`config.mk`:
```
export PLATFORM = asap7
export DESIGN_NAME = dac3484_link_ctrl
export DESIGN_NICKNAME = d
export VERILOG_FILES = /design/src/rtl/dac3484_link_ctrl.sv
export SDC_FILE = /design/constraint.sdc
export NUM_CORES = 1
export LEC_CHECK = 0
export BUFFER_PORTS_ARGS = -buffer_cell BUFx2_ASAP7_75t_R
export CAP_MARGIN = 20
export CORE_AREA = 0.8 0.8 15.1 15.3
export CORNER = TC
export CTS_BUF_LIST = BUFx8_ASAP7_75t_R
export DETAILED_ROUTE_END_ITERATION = 12
export DIE_AREA = 0 0 15.9 16.1
export PLACE_DENSITY = 0.69
export SKIP_CTS_REPAIR_TIMING = 1
export SLEW_MARGIN = 10
export SYNTH_ARGS = -nofsm -noshare
export SYNTH_HDL_FRONTEND = slang
export SYNTH_SLANG_ARGS = --single-unit
```
`constraint.sdc`:
```
# times in ps, capacitances in fF
create_clock -name clk250m -period 440 [get_ports clk250m]
set_input_delay 0 -clock clk250m [delete_from_list [all_inputs] [get_ports clk250m]]
set_output_delay 0 -clock clk250m [all_outputs]
set_load 2 [all_outputs]
```
`src/rtl/dac3484_link_ctrl.sv`:
```
// ---------------------------------------------------------------------------
// dac3484_link_ctrl
//
// Bring-up and run-time sequencer for the 4-channel DAC3484 LVDS data
// interface. The controller forces zero data (MUTE), then pulses SYNC, then
// waits for the first valid sample set (ALIGN) and streams data (RUN). In RUN
// it emits one FRAME pulse every FRAME_PERIOD cycles, phase-locked to the
// first streamed sample.
//
// Outputs carry one cycle of latency. The state and every output register are
// loaded together on the same edge. As a result, state_o and the data it
// describes always appear in the same cycle.
//
// Optional build macro: DAC3484_PARITY_EN
//   defined   -> parity is the even parity of the 64 registered dout bits
//   undefined -> parity is tied to 0
// ---------------------------------------------------------------------------
module dac3484_link_ctrl #(
  parameter int MUTE_CYC     = 16,
  parameter int SYNC_CYC     = 4,
  parameter int FRAME_PERIOD = 256,
  parameter int CNT_W        = 16
) (
  input  logic             clk250m,
  input  logic             rst,
  input  logic             en,
  input  logic             resync_req,
  input  logic             din_vld,
  input  logic [15:0]      din0,
  input  logic [15:0]      din1,
  input  logic [15:0]      din2,
  input  logic [15:0]      din3,
  output logic             din_rdy,
  output logic [15:0]      dout0,
  output logic [15:0]      dout1,
  output logic [15:0]      dout2,
  output logic [15:0]      dout3,
  output logic             frame,
  output logic             sync,
  output logic             parity,
  output logic             link_up,
  output logic [2:0]       state_o,
  output logic [CNT_W-1:0] underflow_cnt
);

  typedef enum logic [2:0] {
    S_IDLE  = 3'd0,
    S_MUTE  = 3'd1,
    S_SYNC  = 3'd2,
    S_ALIGN = 3'd3,
    S_RUN   = 3'd4
  } state_e;

  localparam logic [CNT_W-1:0] CNT_ONE    = CNT_W'(1);
  localparam logic [CNT_W-1:0] MUTE_LAST  = CNT_W'(MUTE_CYC - 1);
  localparam logic [CNT_W-1:0] SYNC_LAST  = CNT_W'(SYNC_CYC - 1);
  localparam logic [CNT_W-1:0] FRAME_LAST = CNT_W'(FRAME_PERIOD - 1);

  // Registered state and outputs
  state_e           state_q, state_d;
  logic [CNT_W-1:0] cnt_q, cnt_d;     // MUTE / SYNC dwell counter
  logic [CNT_W-1:0] fcnt_q, fcnt_d;   // FRAME phase counter
  logic [CNT_W-1:0] uf_q, uf_d;       // saturating underflow count
  logic [15:0]      dout0_q, dout0_d;
  logic [15:0]      dout1_q, dout1_d;
  logic [15:0]      dout2_q, dout2_d;
  logic [15:0]      dout3_q, dout3_d;
  logic             frame_q, frame_d;
  logic             sync_q, sync_d;
  logic             parity_q, parity_d;
  logic             din_rdy_q, din_rdy_d;
  logic             link_up_q, link_up_d;

  // Next-state and next-output decode. The priority is en=0, then resync, then normal progression.
  always_comb begin
    // NOTE: every signal gets a default first, so no path through the
    // branches below can leave one unassigned and infer a latch.
    state_d  = state_q;
    cnt_d    = cnt_q;
    fcnt_d   = fcnt_q;
    uf_d     = uf_q;
    dout0_d  = '0;
    dout1_d  = '0;
    dout2_d  = '0;
    dout3_d  = '0;
    frame_d  = 1'b0;

    if (!en) begin
      state_d = S_IDLE;
      cnt_d   = '0;
      fcnt_d  = '0;
    end else if (resync_req &&
                 (state_q == S_SYNC || state_q == S_ALIGN || state_q == S_RUN)) begin
      // Re-run the bring-up sequence; the underflow history is kept.
      state_d = S_MUTE;
      cnt_d   = '0;
      fcnt_d  = '0;
    end else begin
      unique case (state_q)
        S_IDLE: begin
          state_d = S_MUTE;
          cnt_d   = '0;
        end

        S_MUTE: begin
          if (cnt_q == MUTE_LAST) begin
            state_d = S_SYNC;
            cnt_d   = '0;
          end else begin
            cnt_d = cnt_q + CNT_ONE;
          end
        end

        S_SYNC: begin
          if (cnt_q == SYNC_LAST) begin
            state_d = S_ALIGN;
            cnt_d   = '0;
          end else begin
            cnt_d = cnt_q + CNT_ONE;
          end
        end

        S_ALIGN: begin
          // The first valid sample defines the frame phase.
          if (din_vld) begin
            state_d = S_RUN;
            dout0_d = din0;
            dout1_d = din1;
            dout2_d = din2;
            dout3_d = din3;
            frame_d = 1'b1;
            fcnt_d  = CNT_ONE;
          end
        end

        S_RUN: begin
          if (din_vld) begin
            dout0_d = din0;
            dout1_d = din1;
            dout2_d = din2;
            dout3_d = din3;
          end else if (uf_q != '1) begin
            uf_d = uf_q + CNT_ONE;
          end
          frame_d = (fcnt_q == '0);
          fcnt_d  = (fcnt_q == FRAME_LAST) ? '0 : fcnt_q + CNT_ONE;
        end

        default: begin
          // Unused encodings behave as IDLE, and en is high on this path.
          state_d = S_MUTE;
          cnt_d   = '0;
          fcnt_d  = '0;
        end
      endcase
    end

    // These are level outputs that follow the state being entered.
    sync_d    = (state_d == S_SYNC);
    din_rdy_d = (state_d == S_ALIGN) || (state_d == S_RUN);
    link_up_d = (state_d == S_RUN);

`ifdef DAC3484_PARITY_EN
    parity_d = ^{dout0_d, dout1_d, dout2_d, dout3_d};
`else
    parity_d = 1'b0;
`endif
  end

  // State and output registers with synchronous active-high reset
  always_ff @(posedge clk250m) begin
    // NOTE: sequential state is written only with non-blocking assignments,
    // so every register samples the values from before this edge.
    if (rst) begin
      state_q   <= S_IDLE;
      cnt_q     <= '0;
      fcnt_q    <= '0;
      uf_q      <= '0;
      dout0_q   <= '0;
      dout1_q   <= '0;
      dout2_q   <= '0;
      dout3_q   <= '0;
      frame_q   <= 1'b0;
      sync_q    <= 1'b0;
      parity_q  <= 1'b0;
      din_rdy_q <= 1'b0;
      link_up_q <= 1'b0;
    end else begin
      state_q   <= state_d;
      cnt_q     <= cnt_d;
      fcnt_q    <= fcnt_d;
      uf_q      <= uf_d;
      dout0_q   <= dout0_d;
      dout1_q   <= dout1_d;
      dout2_q   <= dout2_d;
      dout3_q   <= dout3_d;
      frame_q   <= frame_d;
      sync_q    <= sync_d;
      parity_q  <= parity_d;
      din_rdy_q <= din_rdy_d;
      link_up_q <= link_up_d;
    end
  end

  assign dout0         = dout0_q;
  assign dout1         = dout1_q;
  assign dout2         = dout2_q;
  assign dout3         = dout3_q;
  assign frame         = frame_q;
  assign sync          = sync_q;
  assign parity        = parity_q;
  assign din_rdy       = din_rdy_q;
  assign link_up       = link_up_q;
  assign state_o       = state_q;
  assign underflow_cnt = uf_q;

endmodule

```
Word-level counts from Yosys, hierarchy flattened
Index checks and enable logic that the tools add are counted.
{"block": "totals", "ff_bits": 119, "latch_bits": 0, "ram_bits": 0, "romBits": 0, "input_bits": 69, "mem_count": 0}
{"block": "classes", "add_sub_neg": 3, "mul": 0, "div": 0, "magnitude_cmp": 0, "n_eq_ne": 12, "shifts": 0, "muxes": 14, "n_bitwise": 5, "reduce_logical": 12}
{"operator": "$pmux 16 s3", "n": 2}
{"operator": "$mux 16", "n": 4}
{"operator": "$add 16x1->16 const B", "n": 3}
{"operator": "$eq 16x2->1 const B", "n": 1}
{"operator": "$eq 16x4->1 const B", "n": 1}
{"operator": "$eq 16x8->1 const B", "n": 1}
{"operator": "$logic_not 16->1", "n": 1}
{"operator": "$ne 16x16->1 const B", "n": 1}
{"operator": "$mux 3", "n": 5}
{"operator": "$eq 3x2->1 const B", "n": 4}
{"operator": "$pmux 3 s4", "n": 1}
{"operator": "$eq 3x3->1 const B", "n": 2}
{"operator": "$reduce_or 3->1", "n": 2}
{"operator": "$not 1->1", "n": 5}
{"operator": "$reduce_and 5->1", "n": 1}
{"operator": "$reduce_or 5->1", "n": 1}
{"operator": "$eq 3x1->1 const B", "n": 1}
{"operator": "$logic_not 3->1", "n": 1}
{"operator": "$logic_or 1x1->1", "n": 3}
{"operator": "$ne 2x2->1 const B", "n": 1}
{"operator": "$pmux 1 s2", "n": 1}
{"operator": "$reduce_and 2->1", "n": 1}
{"operator": "$reduce_or 2->1", "n": 1}
{"operator": "$logic_and 1x1->1", "n": 1}
{"operator": "$mux 1", "n": 1}

Logic depth before layout (Yosys ltp)
Gate-level depths: netlist of run 1.
{"block": "depth", "depth_word": 8, "mapped_depth": 8, "ltp_nobuf": 6}

Worst setup path before layout of run 1
OpenSTA, ideal clock, no wires.
{"block": "synth_path", "kind": "register -> register", "from": "register uf_q[0] (netlist: underflow_cnt[0])", "to": "register uf_q[13] (netlist: underflow_cnt[13])", "setup_time_ps": 15.0, "arrival_time_ps": 331.5, "required_time_ps": 425.0, "setup_slack_ps": 93.5, "path_stages_with_launch": 8, "n_path_buf": 1, "path_cell_list": "DFFHQNx1 > OR4x1 > OR5x1 > OR4x1 > BUFx3 > OR5x1 > XNOR2x1 > AND2x4"}
{"block": "synth_between", "elab_chain_len": 2, "word_cells_on_any_way": 3, "classes_between": "add/sub: 1; eq/ne: 1; reduce/logical: 1"}
{"item": "start: declaration", "line": "63", "rtl": "logic [CNT_W-1:0] uf_q, uf_d;"}
{"item": "start signal: assignment", "line": "192", "rtl": "uf_q <= uf_d;"}
{"item": "parallel branches: the longest is 2 deep, another holds $add 16x1->16"}
Several ways; the timed one is not identified.
A chain may end at the register's enable or synchronous reset.

Final worst setup path of run 1
{"block": "layout_path", "from": "register state_q[2] (netlist: state_o[2])", "to": "register dout0_q[14] (netlist: dout0[14])"}
{"block": "layout_between", "elab_chain_len": 5, "word_cells_on_any_way": 9, "classes_between": "eq/ne: 3; bitwise: 1; reduce/logical: 5"}
{"item": "start: declaration", "line": "60", "rtl": "state_e state_q, state_d;"}
{"item": "start signal: assignment", "line": "189", "rtl": "state_q <= state_d;"}
{"item": "$eq 3x2->1, on equally long branches", "line": "93, 99"}
{"item": "$logic_or 1x1->1 (2 in series)", "line": "93", "rtl": "(state_q == S_SYNC || state_q == S_ALIGN || state_q == S_RUN)) begin"}
{"item": "$logic_and 1x1->1", "line": "92", "rtl": "end else if (resync_req &&"}
{"item": "$reduce_or 5->1 (no line) *"}
{"item": "end signal: assignment", "line": "193", "rtl": "dout0_q <= dout0_d;"}
{"item": "end: declaration", "line": "64", "rtl": "logic [15:0] dout0_q, dout0_d;"}
Mark *: on every way between the ends. The rest lies on a longest branch, timed or not.

==> results.txt, run 1 <==
vias in the first global route: 4524
sequential standard cell area: 34.4 um2
pin count of the biggest net entering global routing: 68
synthesized area per cell: 0.129 um2
outcome: complete, but fails checks
Post-DRT Antenna Nets: 0
Tightest Pin Transition: 179 ps
Fill cells: 950
flops & latches, synth: 118
first-pass GRT wire length: 2040 um
Hold Vio Cnt, Final: 17
core area: 204 um2
Die W: 15.9 um
diodes inserted: 0
failing checks: negative hold slack
P&R area growth vs syn: 41.3%
routed len/inst: 1.62 um
top cell type's share of synthesized area: 50.4%
slowest stage delay, CP: 81 ps
Yosys cell types: 28
Iter 0 DRT Violations: 128
CTS tree: built
GRT Overall Usage: 6.16%
Worst EP arrival: 435 ps
RSZ-0062 raised after global routing: false
starting density of the core: 33.4%
multi-input logic area: 27.3 um2
CTS Buffer Depth: 2
Inst Count DP: 762
setup violators final: 0
Site Rows: 53
Post-DP HPWL: 950 um
clock slew at reported path FFs: 15 ps
routed vias/inst: 5.84
P_leak: 95.6 nW
layout cell share with drive strength beyond 1: 47.3%
FMAX: 2660 MHz
worst vdd ir: 2200 uV
Die Ht: 16.1 um
final core utilization: 47.2%
gp weighted congestion: 0.523
Crit Path Class: reg -> reg
Die Area: 256 um2
Post-synth top flop: DFFHQNx1
Worst Setup End Kind: flip-flop
Max Cap Violations: 0
fraction of registers with async set/reset: 0%
period utilization: 85.6%
CP max FO: 67
CP cell instances: INVx1 -> AND4x1 -> NOR3x1 -> AND2x2 -> BUFx6f -> AND3x1 -> BUFx2
Tmin final: 376 ps
area leader, netlist: DFFHQNx1
Clk Latency, worst-skew pair: 64 ps
CTS Buf Count: 17
Ports: 157
Pins Over Slew Limit: 0
Setup TNS Final: 0 ps
area of the mapped netlist: 68.2 um2
DRC errors left: 0
Non-Filler Instances: 952
post-synthesis cell count: 528
total gr overflow: 0
worst hold slack: -47.7 ps
Setup Skew: 5.10 ps
clock sinks: 118
most frequent cell after synthesis: DFFHQNx1
via count of the routed design: 5559
worst rel slew slack: 43.9%
total wire length: 1550 um
Worst Hold Class: in -> reg
clock root cell: BUFx8
Layout Nets: 903
Critical Path RT: 499 ps
Port Buffers: 155
crit path launch type: flip-flop
Seq/Total Area, Yosys: 50.4%
most frequent cells after synthesis: DFFHQNx1 (118), INVx1 (96), AND3x1 (95), BUFx2 (28), NAND2x1 (28)
pwr dens: 6580 nW/um2
H-tree levels: 4
DR pass1 iterations: 4
top post-synthesis cells by area: DFFHQNx1 (50%), AND3x1 (12%), INVx1 (6.2%)
Crit-path slowest cell: DFFHQNx1
synth warn: 1
Mapped Nets: 597
critical path: cells and delay by family, from the launching register on:
kind | cells | cell delay (ps)
DFF | 1 | 81
buffers and inverters | 3 | 103
and+or+nand+nor | 4 | 146
routing by layer:
metal  part of all wire (%)  wire length, um  GRT usage (%)  vias to the layer above
M4                       11              163           2.95                       59
M3                       47              728           10.5                      324
M5                      3.6               55           2.78                        0
M6                        0                0              0                        0
M7                        0                0              0                        -
M1                        -                -              -                     2335
M2                       39              596           14.4                     2841
logic make-up after synthesis:
logic type	after synthesis	share of synthesized area, %
compound gates	46	7.31
other cells	1	0.0641
buf+inv	127	9.45
xor+xnor	11	2.61
simple gates	225	30.1
flops	118	50.4
worst paths after layout:
check                                       startpoint                     end  slack (ps)  depth (start not counted)
worst min register to register  fcnt_q[9]$_SDFFE_PP0P_  fcnt_q[9]$_SDFFE_PP0P_          69                          2
worst max register to register   state_o[2]$_SDFF_PP0_    dout0[14]$_SDFF_PP0_          64                          7
worst min-delay path                           din2[0]     dout2[0]$_SDFF_PP0_         -48                          2
worst max-delay path             state_o[2]$_SDFF_PP0_    dout0[14]$_SDFF_PP0_          64                          7
report_power, final:
part	switching, mW	internal (mW)
Combinational	0.0156	0.0231
Sequential	0.000847	0.319
Clock	0.132	0.143
Total	0.149	0.485
sequential cells by signal, indices dropped and copies added, names as in the netlist:
signal	cells
fcnt_q	16
din_rdy	1
underflow_cnt	16
dout1	16
frame	1
dout3	16
cnt_q	16
sync	1
dout0	16
dout2	16
state_o	3
metrics by stage:
step                      setup WS (ps)  hold WS, ps  total power [mW]  instance area, um2
after floorplan                    93.5        -5.29             0.341                68.2
after global placement             78.9         14.3             0.352                80.7
after detailed placement           75.2         14.0             0.352                80.7
after CTS                          76.1        -54.5             0.622                84.8
after global routing               63.1        -49.9             0.650                96.3
final                              63.5        -47.7             0.634                96.3
placed cells by master, fill, tap and decap left out, drive strengths merged, types with 2 or more instances in the layout:
master  Yosys  layout
OR5         6       6
NAND2      28      28
AOI21       6       6
BUF        29     333
OAI21      12      12
XOR2        8       8
AND4       13      13
OA211       6       6
OR2        12      12
INV        98     112
AO32        2       2
OA21        5       5
OR3        23      23
NOR2        8       8
AND2       19      19
OR4        18      18
DFFHQN    118     118
XNOR2       3       3
AND3       95      95
NOR3        2       2
AO21       14      14
layout make-up:
type	instances	share of cell area [%]
tie cells	1	0.0454
flip-flops and latches	118	35.7
inverters	98	4.48
well taps	106	3.21
repair buffers	316	24.0
multi-input cells	282	28.3
clock inverters	14	1.12
clock buffers	17	3.09
Power figures use the tool's default switching activity.
==> run 2, diff against run 1 <==
--- a/config.mk
+++ b/config.mk
@@ -11,3 +11,3 @@
 export CORNER = TC
-export CTS_BUF_LIST = BUFx8_ASAP7_75t_R
+export CTS_BUF_LIST = BUFx2_ASAP7_75t_R
 export DETAILED_ROUTE_END_ITERATION = 12
--- a/constraint.sdc
+++ b/constraint.sdc
@@ -4,2 +4,2 @@
 set_output_delay 0 -clock clk250m [all_outputs]
-set_load 2 [all_outputs]
+set_load 1 [all_outputs]
==> results.txt, run 2 (synthesis gave the netlist of run 1 again) <==
Max Cap Violations: 0 (unchanged)
CTS Buffer Depth: 2 (unchanged)
final core utilization: 46.4% (was 47.2%)
Setup TNS Final: 0 ps (unchanged)
Iter 0 DRT Violations: 185 (was 128)
Die Ht: 16.1 um (unchanged)
Crit Path Class: reg -> reg (unchanged)
worst vdd ir: 1990 uV (was 2200 uV)
Inst Count DP: 762 (unchanged)
worst rel slew slack: 43.5% (was 43.9%)
setup violators final: 0 (unchanged)
internal power: 0.393 mW (was 0.485 mW)
CTS Buf Count: 17 (unchanged)
Tightest Pin Transition: 181 ps (was 179 ps)
CTS tree: built (unchanged)
Non-Filler Instances: 952 (unchanged)
H-tree levels: 4 (unchanged)
Tmin final: 374 ps (was 376 ps)
Die Area: 256 um2 (unchanged)
Fill cells: 951 (was 950)
layout cell share with drive strength beyond 1: 47.5% (was 47.3%)
Layout Nets: 903 (unchanged)
diodes inserted: 0 (unchanged)
RSZ-0062 raised after global routing: false (unchanged)
via count of the routed design: 5533 (was 5559)
Ports: 157 (unchanged)
Pins Over Slew Limit: 0 (unchanged)
gp weighted congestion: 0.523 (unchanged)
failing checks: negative hold slack (unchanged)
total gr overflow: 0 (unchanged)
M3 routed WL: 695 um (was 728 um)
clock sinks: 118 (unchanged)
vias in the first global route: 4480 (was 4524)
P&R area growth vs syn: 38.8% (was 41.3%)
Port Buffers: 155 (unchanged)
starting density of the core: 33.4% (unchanged)
most common cell after layout, fill and taps aside: BUFx2 (unchanged)
Setup Skew: 6.57 ps (was 5.10 ps)
CP max FO: 67 (unchanged)
total wire length: 1500 um (was 1550 um)
pwr dens: 5650 nW/um2 (was 6580 nW/um2)
Site Rows: 53 (unchanged)
Post-DP HPWL: 950 um (unchanged)
P_sw: 0.142 mW (was 0.149 mW)
Die W: 15.9 um (unchanged)
Clk Latency, worst-skew pair: 80 ps (was 64 ps)
clock root cell: BUFx2 (was BUFx8)
DR pass1 iterations: 3 (was 4)
period utilization: 84.9% (was 85.6%)
clock share of power: 33.8% (was 43.4%)
switching part of the total: 26.5% (was 23.5%)
Comb power frac: 7.2% (was 6.1%)
Critical Path RT: 509 ps (was 499 ps)
Worst Hold Class: in -> reg (unchanged)
Seq pwr share: 59.0% (was 50.5%)
crit path launch type: flip-flop (unchanged)
M4 wire len: 162 um (was 163 um)
DRC errors left: 0 (unchanged)
clock slew at reported path FFs: 34 ps (was 15 ps)
commonest non-fill, non-tap cells in the layout: BUFx2 (333), DFFHQNx1 (118), INVx1 (96) (was BUFx2 (314), DFFHQNx1 (118), INVx1 (98))
pin count of the biggest net entering global routing: 68 (unchanged)
routed len/inst: 1.58 um (was 1.62 um)
Worst Setup End Kind: flip-flop (unchanged)
Worst EP arrival: 443 ps (was 435 ps)
worst hold slack: -70.0 ps (was -47.7 ps)
core area: 204 um2 (unchanged)
P_leak: 92.8 nW (was 95.6 nW)
sequential standard cell area: 34.4 um2 (unchanged)
first-pass GRT wire length: 2040 um (about the same)
multi-input logic area: 27.3 um2 (unchanged)
FMAX: 2680 MHz (was 2660 MHz)
routed vias/inst: 5.81 (was 5.84)
Post-DRT Antenna Nets: 0 (unchanged)
outcome: complete, but fails checks (unchanged)
M2 WL: 598 um (was 596 um)
GRT Overall Usage: 6.11% (was 6.16%)
Hold Vio Cnt, Final: 75 (was 17)
-- run 2: stage by stage --
| stage | hold slack [ps] | worst slack (ps) | cell area, um2 | power (mW) |
|---|---|---|---|---|
| after floorplan | -5.29 | 94.0 | 68.2 | 0.341 |
| after global placement | 14.3 | 78.9 | 80.7 | 0.352 |
| after detailed placement | 14.0 | 75.2 | 80.7 | 0.352 |
| after CTS | -80.0 | 71.2 | 83.1 | 0.523 |
| after global routing | -79.4 | 60.4 | 94.7 | 0.552 |
| final | -70.0 | 66.4 | 94.7 | 0.535 |
-- run 2: worst paths after layout --
check | slack (ps) | endpoint | cells after the start | start
setup / recovery | 66 | dout3[0]$_SDFF_PP0_ | 7 | state_o[2]$_SDFF_PP0_
hold / removal | -70 | dout2[0]$_SDFF_PP0_ | 2 | din2[0]
setup reg to reg | 66 | dout3[0]$_SDFF_PP0_ | 7 | state_o[2]$_SDFF_PP0_
hold reg to reg | 67 | fcnt_q[9]$_SDFFE_PP0P_ | 2 | fcnt_q[9]$_SDFFE_PP0P_
-- run 2: power groups by stage --
stage / sequential, mW / combinational (mW) / clock, mW
finish: 0.316 / 0.0386 / 0.181
global route: 0.316 / 0.0405 / 0.196
CTS: 0.316 / 0.0222 / 0.185
detailed placement: 0.330 / 0.0221 / 0
global placement: 0.330 / 0.0220 / 0
floorplan: 0.330 / 0.0117 / 0
-- run 2: cell type report --
type,count,share of cell area [%]
clock buffers,19,1.46
clock inverters,12,1.05
inverters,98,4.56
multi-input cells,282,28.8
flip-flops and latches,118,36.3
well taps,106,3.27
tie cells,1,0.0462
repair buffers,316,24.4
-- run 2: per-layer routing --
| layer | global-route usage [%] | up-vias | share of wire (%) |
|---|---|---|---|
| M1 | - | 2335 | - |
| M2 | 14.5 | 2833 | 40 |
| M3 | 10.5 | 303 | 46 |
| M4 | 3.00 | 62 | 11 |
| M5 | 2.44 | 0 | 2.9 |
| M6 | 0 | 0 | 0 |
| M7 | 0 | - | 0 |
-- run 2: worst max-delay path, stage by stage, from the launching register on --
cell and delay [ps]:
DFFHQNx1 86, INVx1 55, AND2x2 41, OR2x2 29
AND2x2 24, BUFx6f 31, AND3x1 38, BUFx2 19
==> run 3, diff against run 2 <==
- clock period: 440 -> 360 ps (I/O delays scaled with it)
==> results.txt, run 3 (synthesis gave the netlist of run 1 again) <==
failing checks: negative hold slack (unchanged)
CTS tree: built (unchanged)
Worst Hold Class: in -> reg (unchanged)
most common cell after layout, fill and taps aside: BUFx2 (unchanged)
DRC errors left: 0 (unchanged)
dpl ws: 32.9 ps (was 75.2 ps)
P_leak: 93.8 nW (was 92.8 nW)
H-tree levels: 4 (unchanged)
clock slew at reported path FFs: 41 ps (was 34 ps)
CTS Buf Count: 17 (unchanged)
GR Layer Usage M3: 10.6% (was 10.5%)
post-route cell area: 96.8 um2 (was 94.7 um2)
vias in the first global route: 4581 (was 4480)
Top Usage Layer GRT: M2 (unchanged)
Hold Vio Cnt, Final: 69 (was 75)
crit path launch type: flip-flop (unchanged)
Post-DP HPWL: 956 um (was 950 um)
Pins Over Slew Limit: 0 (unchanged)
layout cell share with drive strength beyond 1: 48.4% (was 47.5%)
Critical Path RT: 432 ps (was 509 ps)
Tmin final: 342 ps (was 374 ps)
setup ws final: 18.3 ps (was 66.4 ps)
Setup TNS Final: 0 ps (unchanged)
Area after DPL: 81.6 um2 (was 80.7 um2)
Layout Nets: 917 (was 903)
GR Util M4: 3.06% (was 3.00%)
Setup Skew: 7.47 ps (was 6.57 ps)
CTS Buffer Depth: 2 (unchanged)
commonest non-fill, non-tap cells in the layout: BUFx2 (335), DFFHQNx1 (118), INVx1 (96) (was BUFx2 (333), DFFHQNx1 (118), INVx1 (96))
M2 Use GR: 13.9% (was 14.5%)
Post-DRT Antenna Nets: 0 (unchanged)
Worst Setup End Kind: flip-flop (unchanged)
pwr dens: 7100 nW/um2 (was 5650 nW/um2)
worst hold slack: -41.0 ps (was -70.0 ps)
total gr overflow: 0 (unchanged)
first-pass GRT wire length: 2030 um (was 2040 um)
Iter 0 DRT Violations: 157 (was 185)
Port Buffers: 155 (unchanged)
core area: 204 um2 (unchanged)
Max Cap Violations: 0 (unchanged)
Die W: 15.9 um (unchanged)
routed len/inst: 1.58 um (about the same)
Tightest Pin Transition: 172 ps (was 181 ps)
Die Area: 256 um2 (unchanged)
Clk Latency, worst-skew pair: 83 ps (was 80 ps)
clock sinks: 118 (unchanged)
pin count of the biggest net entering global routing: 65 (was 68)
Site Rows: 53 (unchanged)
CP max FO: 64 (was 67)
gp weighted congestion: 0.527 (was 0.523)
clock root cell: BUFx2 (unchanged)
Fill cells: 930 (was 951)
Ports: 157 (unchanged)
total wire length: 1530 um (was 1500 um)
outcome: complete, but fails checks (unchanged)
P&R area growth vs syn: 41.9% (was 38.8%)
worst rel slew slack: 46.4% (was 43.5%)
Die Ht: 16.1 um (unchanged)
diodes inserted: 0 (unchanged)
period utilization: 94.9% (was 84.9%)
Crit Path Class: reg -> reg (unchanged)
via count of the routed design: 5656 (was 5533)
starting density of the core: 33.4% (unchanged)
FMAX: 2930 MHz (was 2680 MHz)
RSZ-0062 raised after global routing: false (unchanged)
routed vias/inst: 5.85 (was 5.81)
GRT Overall Usage: 6.04% (was 6.11%)
DR pass1 iterations: 4 (was 3)
Worst EP arrival: 414 ps (was 443 ps)
setup violators final: 0 (unchanged)
worst vdd ir: 2310 uV (was 1990 uV)
## run 3: cell count changes in the layout (fill, tap and decap cells not counted), sizes merged
| cell | previous run | this run |
|---|---|---|
| CKINVDC | 0 | 3 |
| BUF | 335 | 347 |
## run 3: routing by layer
layer / wire, um / vias up / part of all wire [%]
M6: 0 / 0 / 0
M3: 737 / 337 / 48
M7: 0 / - / 0
M4: 173 / 58 / 11
M2: 570 / 2896 / 37
M1: - / 2365 / -
M5: 44 / 0 / 2.9
## run 3: cell type report
cell class / count / area, um2 / area share [%]
inverter: 98 / 4.32 / 4.46
tap: 106 / 3.09 / 3.19
tie: 1 / 0.0437 / 0.0452
clock buffer: 17 / 1.24 / 1.28
clock inverter: 15 / 2.11 / 2.18
multi-input combinational: 282 / 27.3 / 28.2
sequential: 118 / 34.4 / 35.5
timing repair buffer: 330 / 24.3 / 25.1
## run 3: worst paths after layout
path	from	end	slack, ps	cells after the start
worst max register to register	state_o[1]$_SDFF_PP0_	dout1[4]$_SDFF_PP0_	18	7
worst min register to register	fcnt_q[8]$_SDFFE_PP0P_	fcnt_q[9]$_SDFFE_PP0P_	67	2
worst min-delay path	din2[1]	dout2[1]$_SDFF_PP0_	-41	4
worst max-delay path	state_o[1]$_SDFF_PP0_	dout1[4]$_SDFF_PP0_	18	7
## run 3: per-stage QoR
step	std cells	total power [mW]	utilization [%]
2_1_floorplan	528	0.417	-
3_3_place_gp	772	0.431	40.0
3_5_place_dp	772	0.431	40.0
4_1_cts	804	0.665	41.6
5_1_grt	967	0.706	47.5
6_report	967	0.687	47.5
## run 3: critical path, cell delays in order, from the launching register on
cell	delay, ps
DFFHQNx1	89
INVx2	34
AND3x1	38
OR2x2	27
AND2x2	29
BUFx6f	39
AND3x1	34
BUFx2	19
## run 3: where the power goes
group / total [mW] / internal, mW / switching, mW
combinational: 0.0541 / 0.0330 / 0.0211
sequential: 0.385 / 0.384 / 0.000648
clock: 0.248 / 0.0720 / 0.176
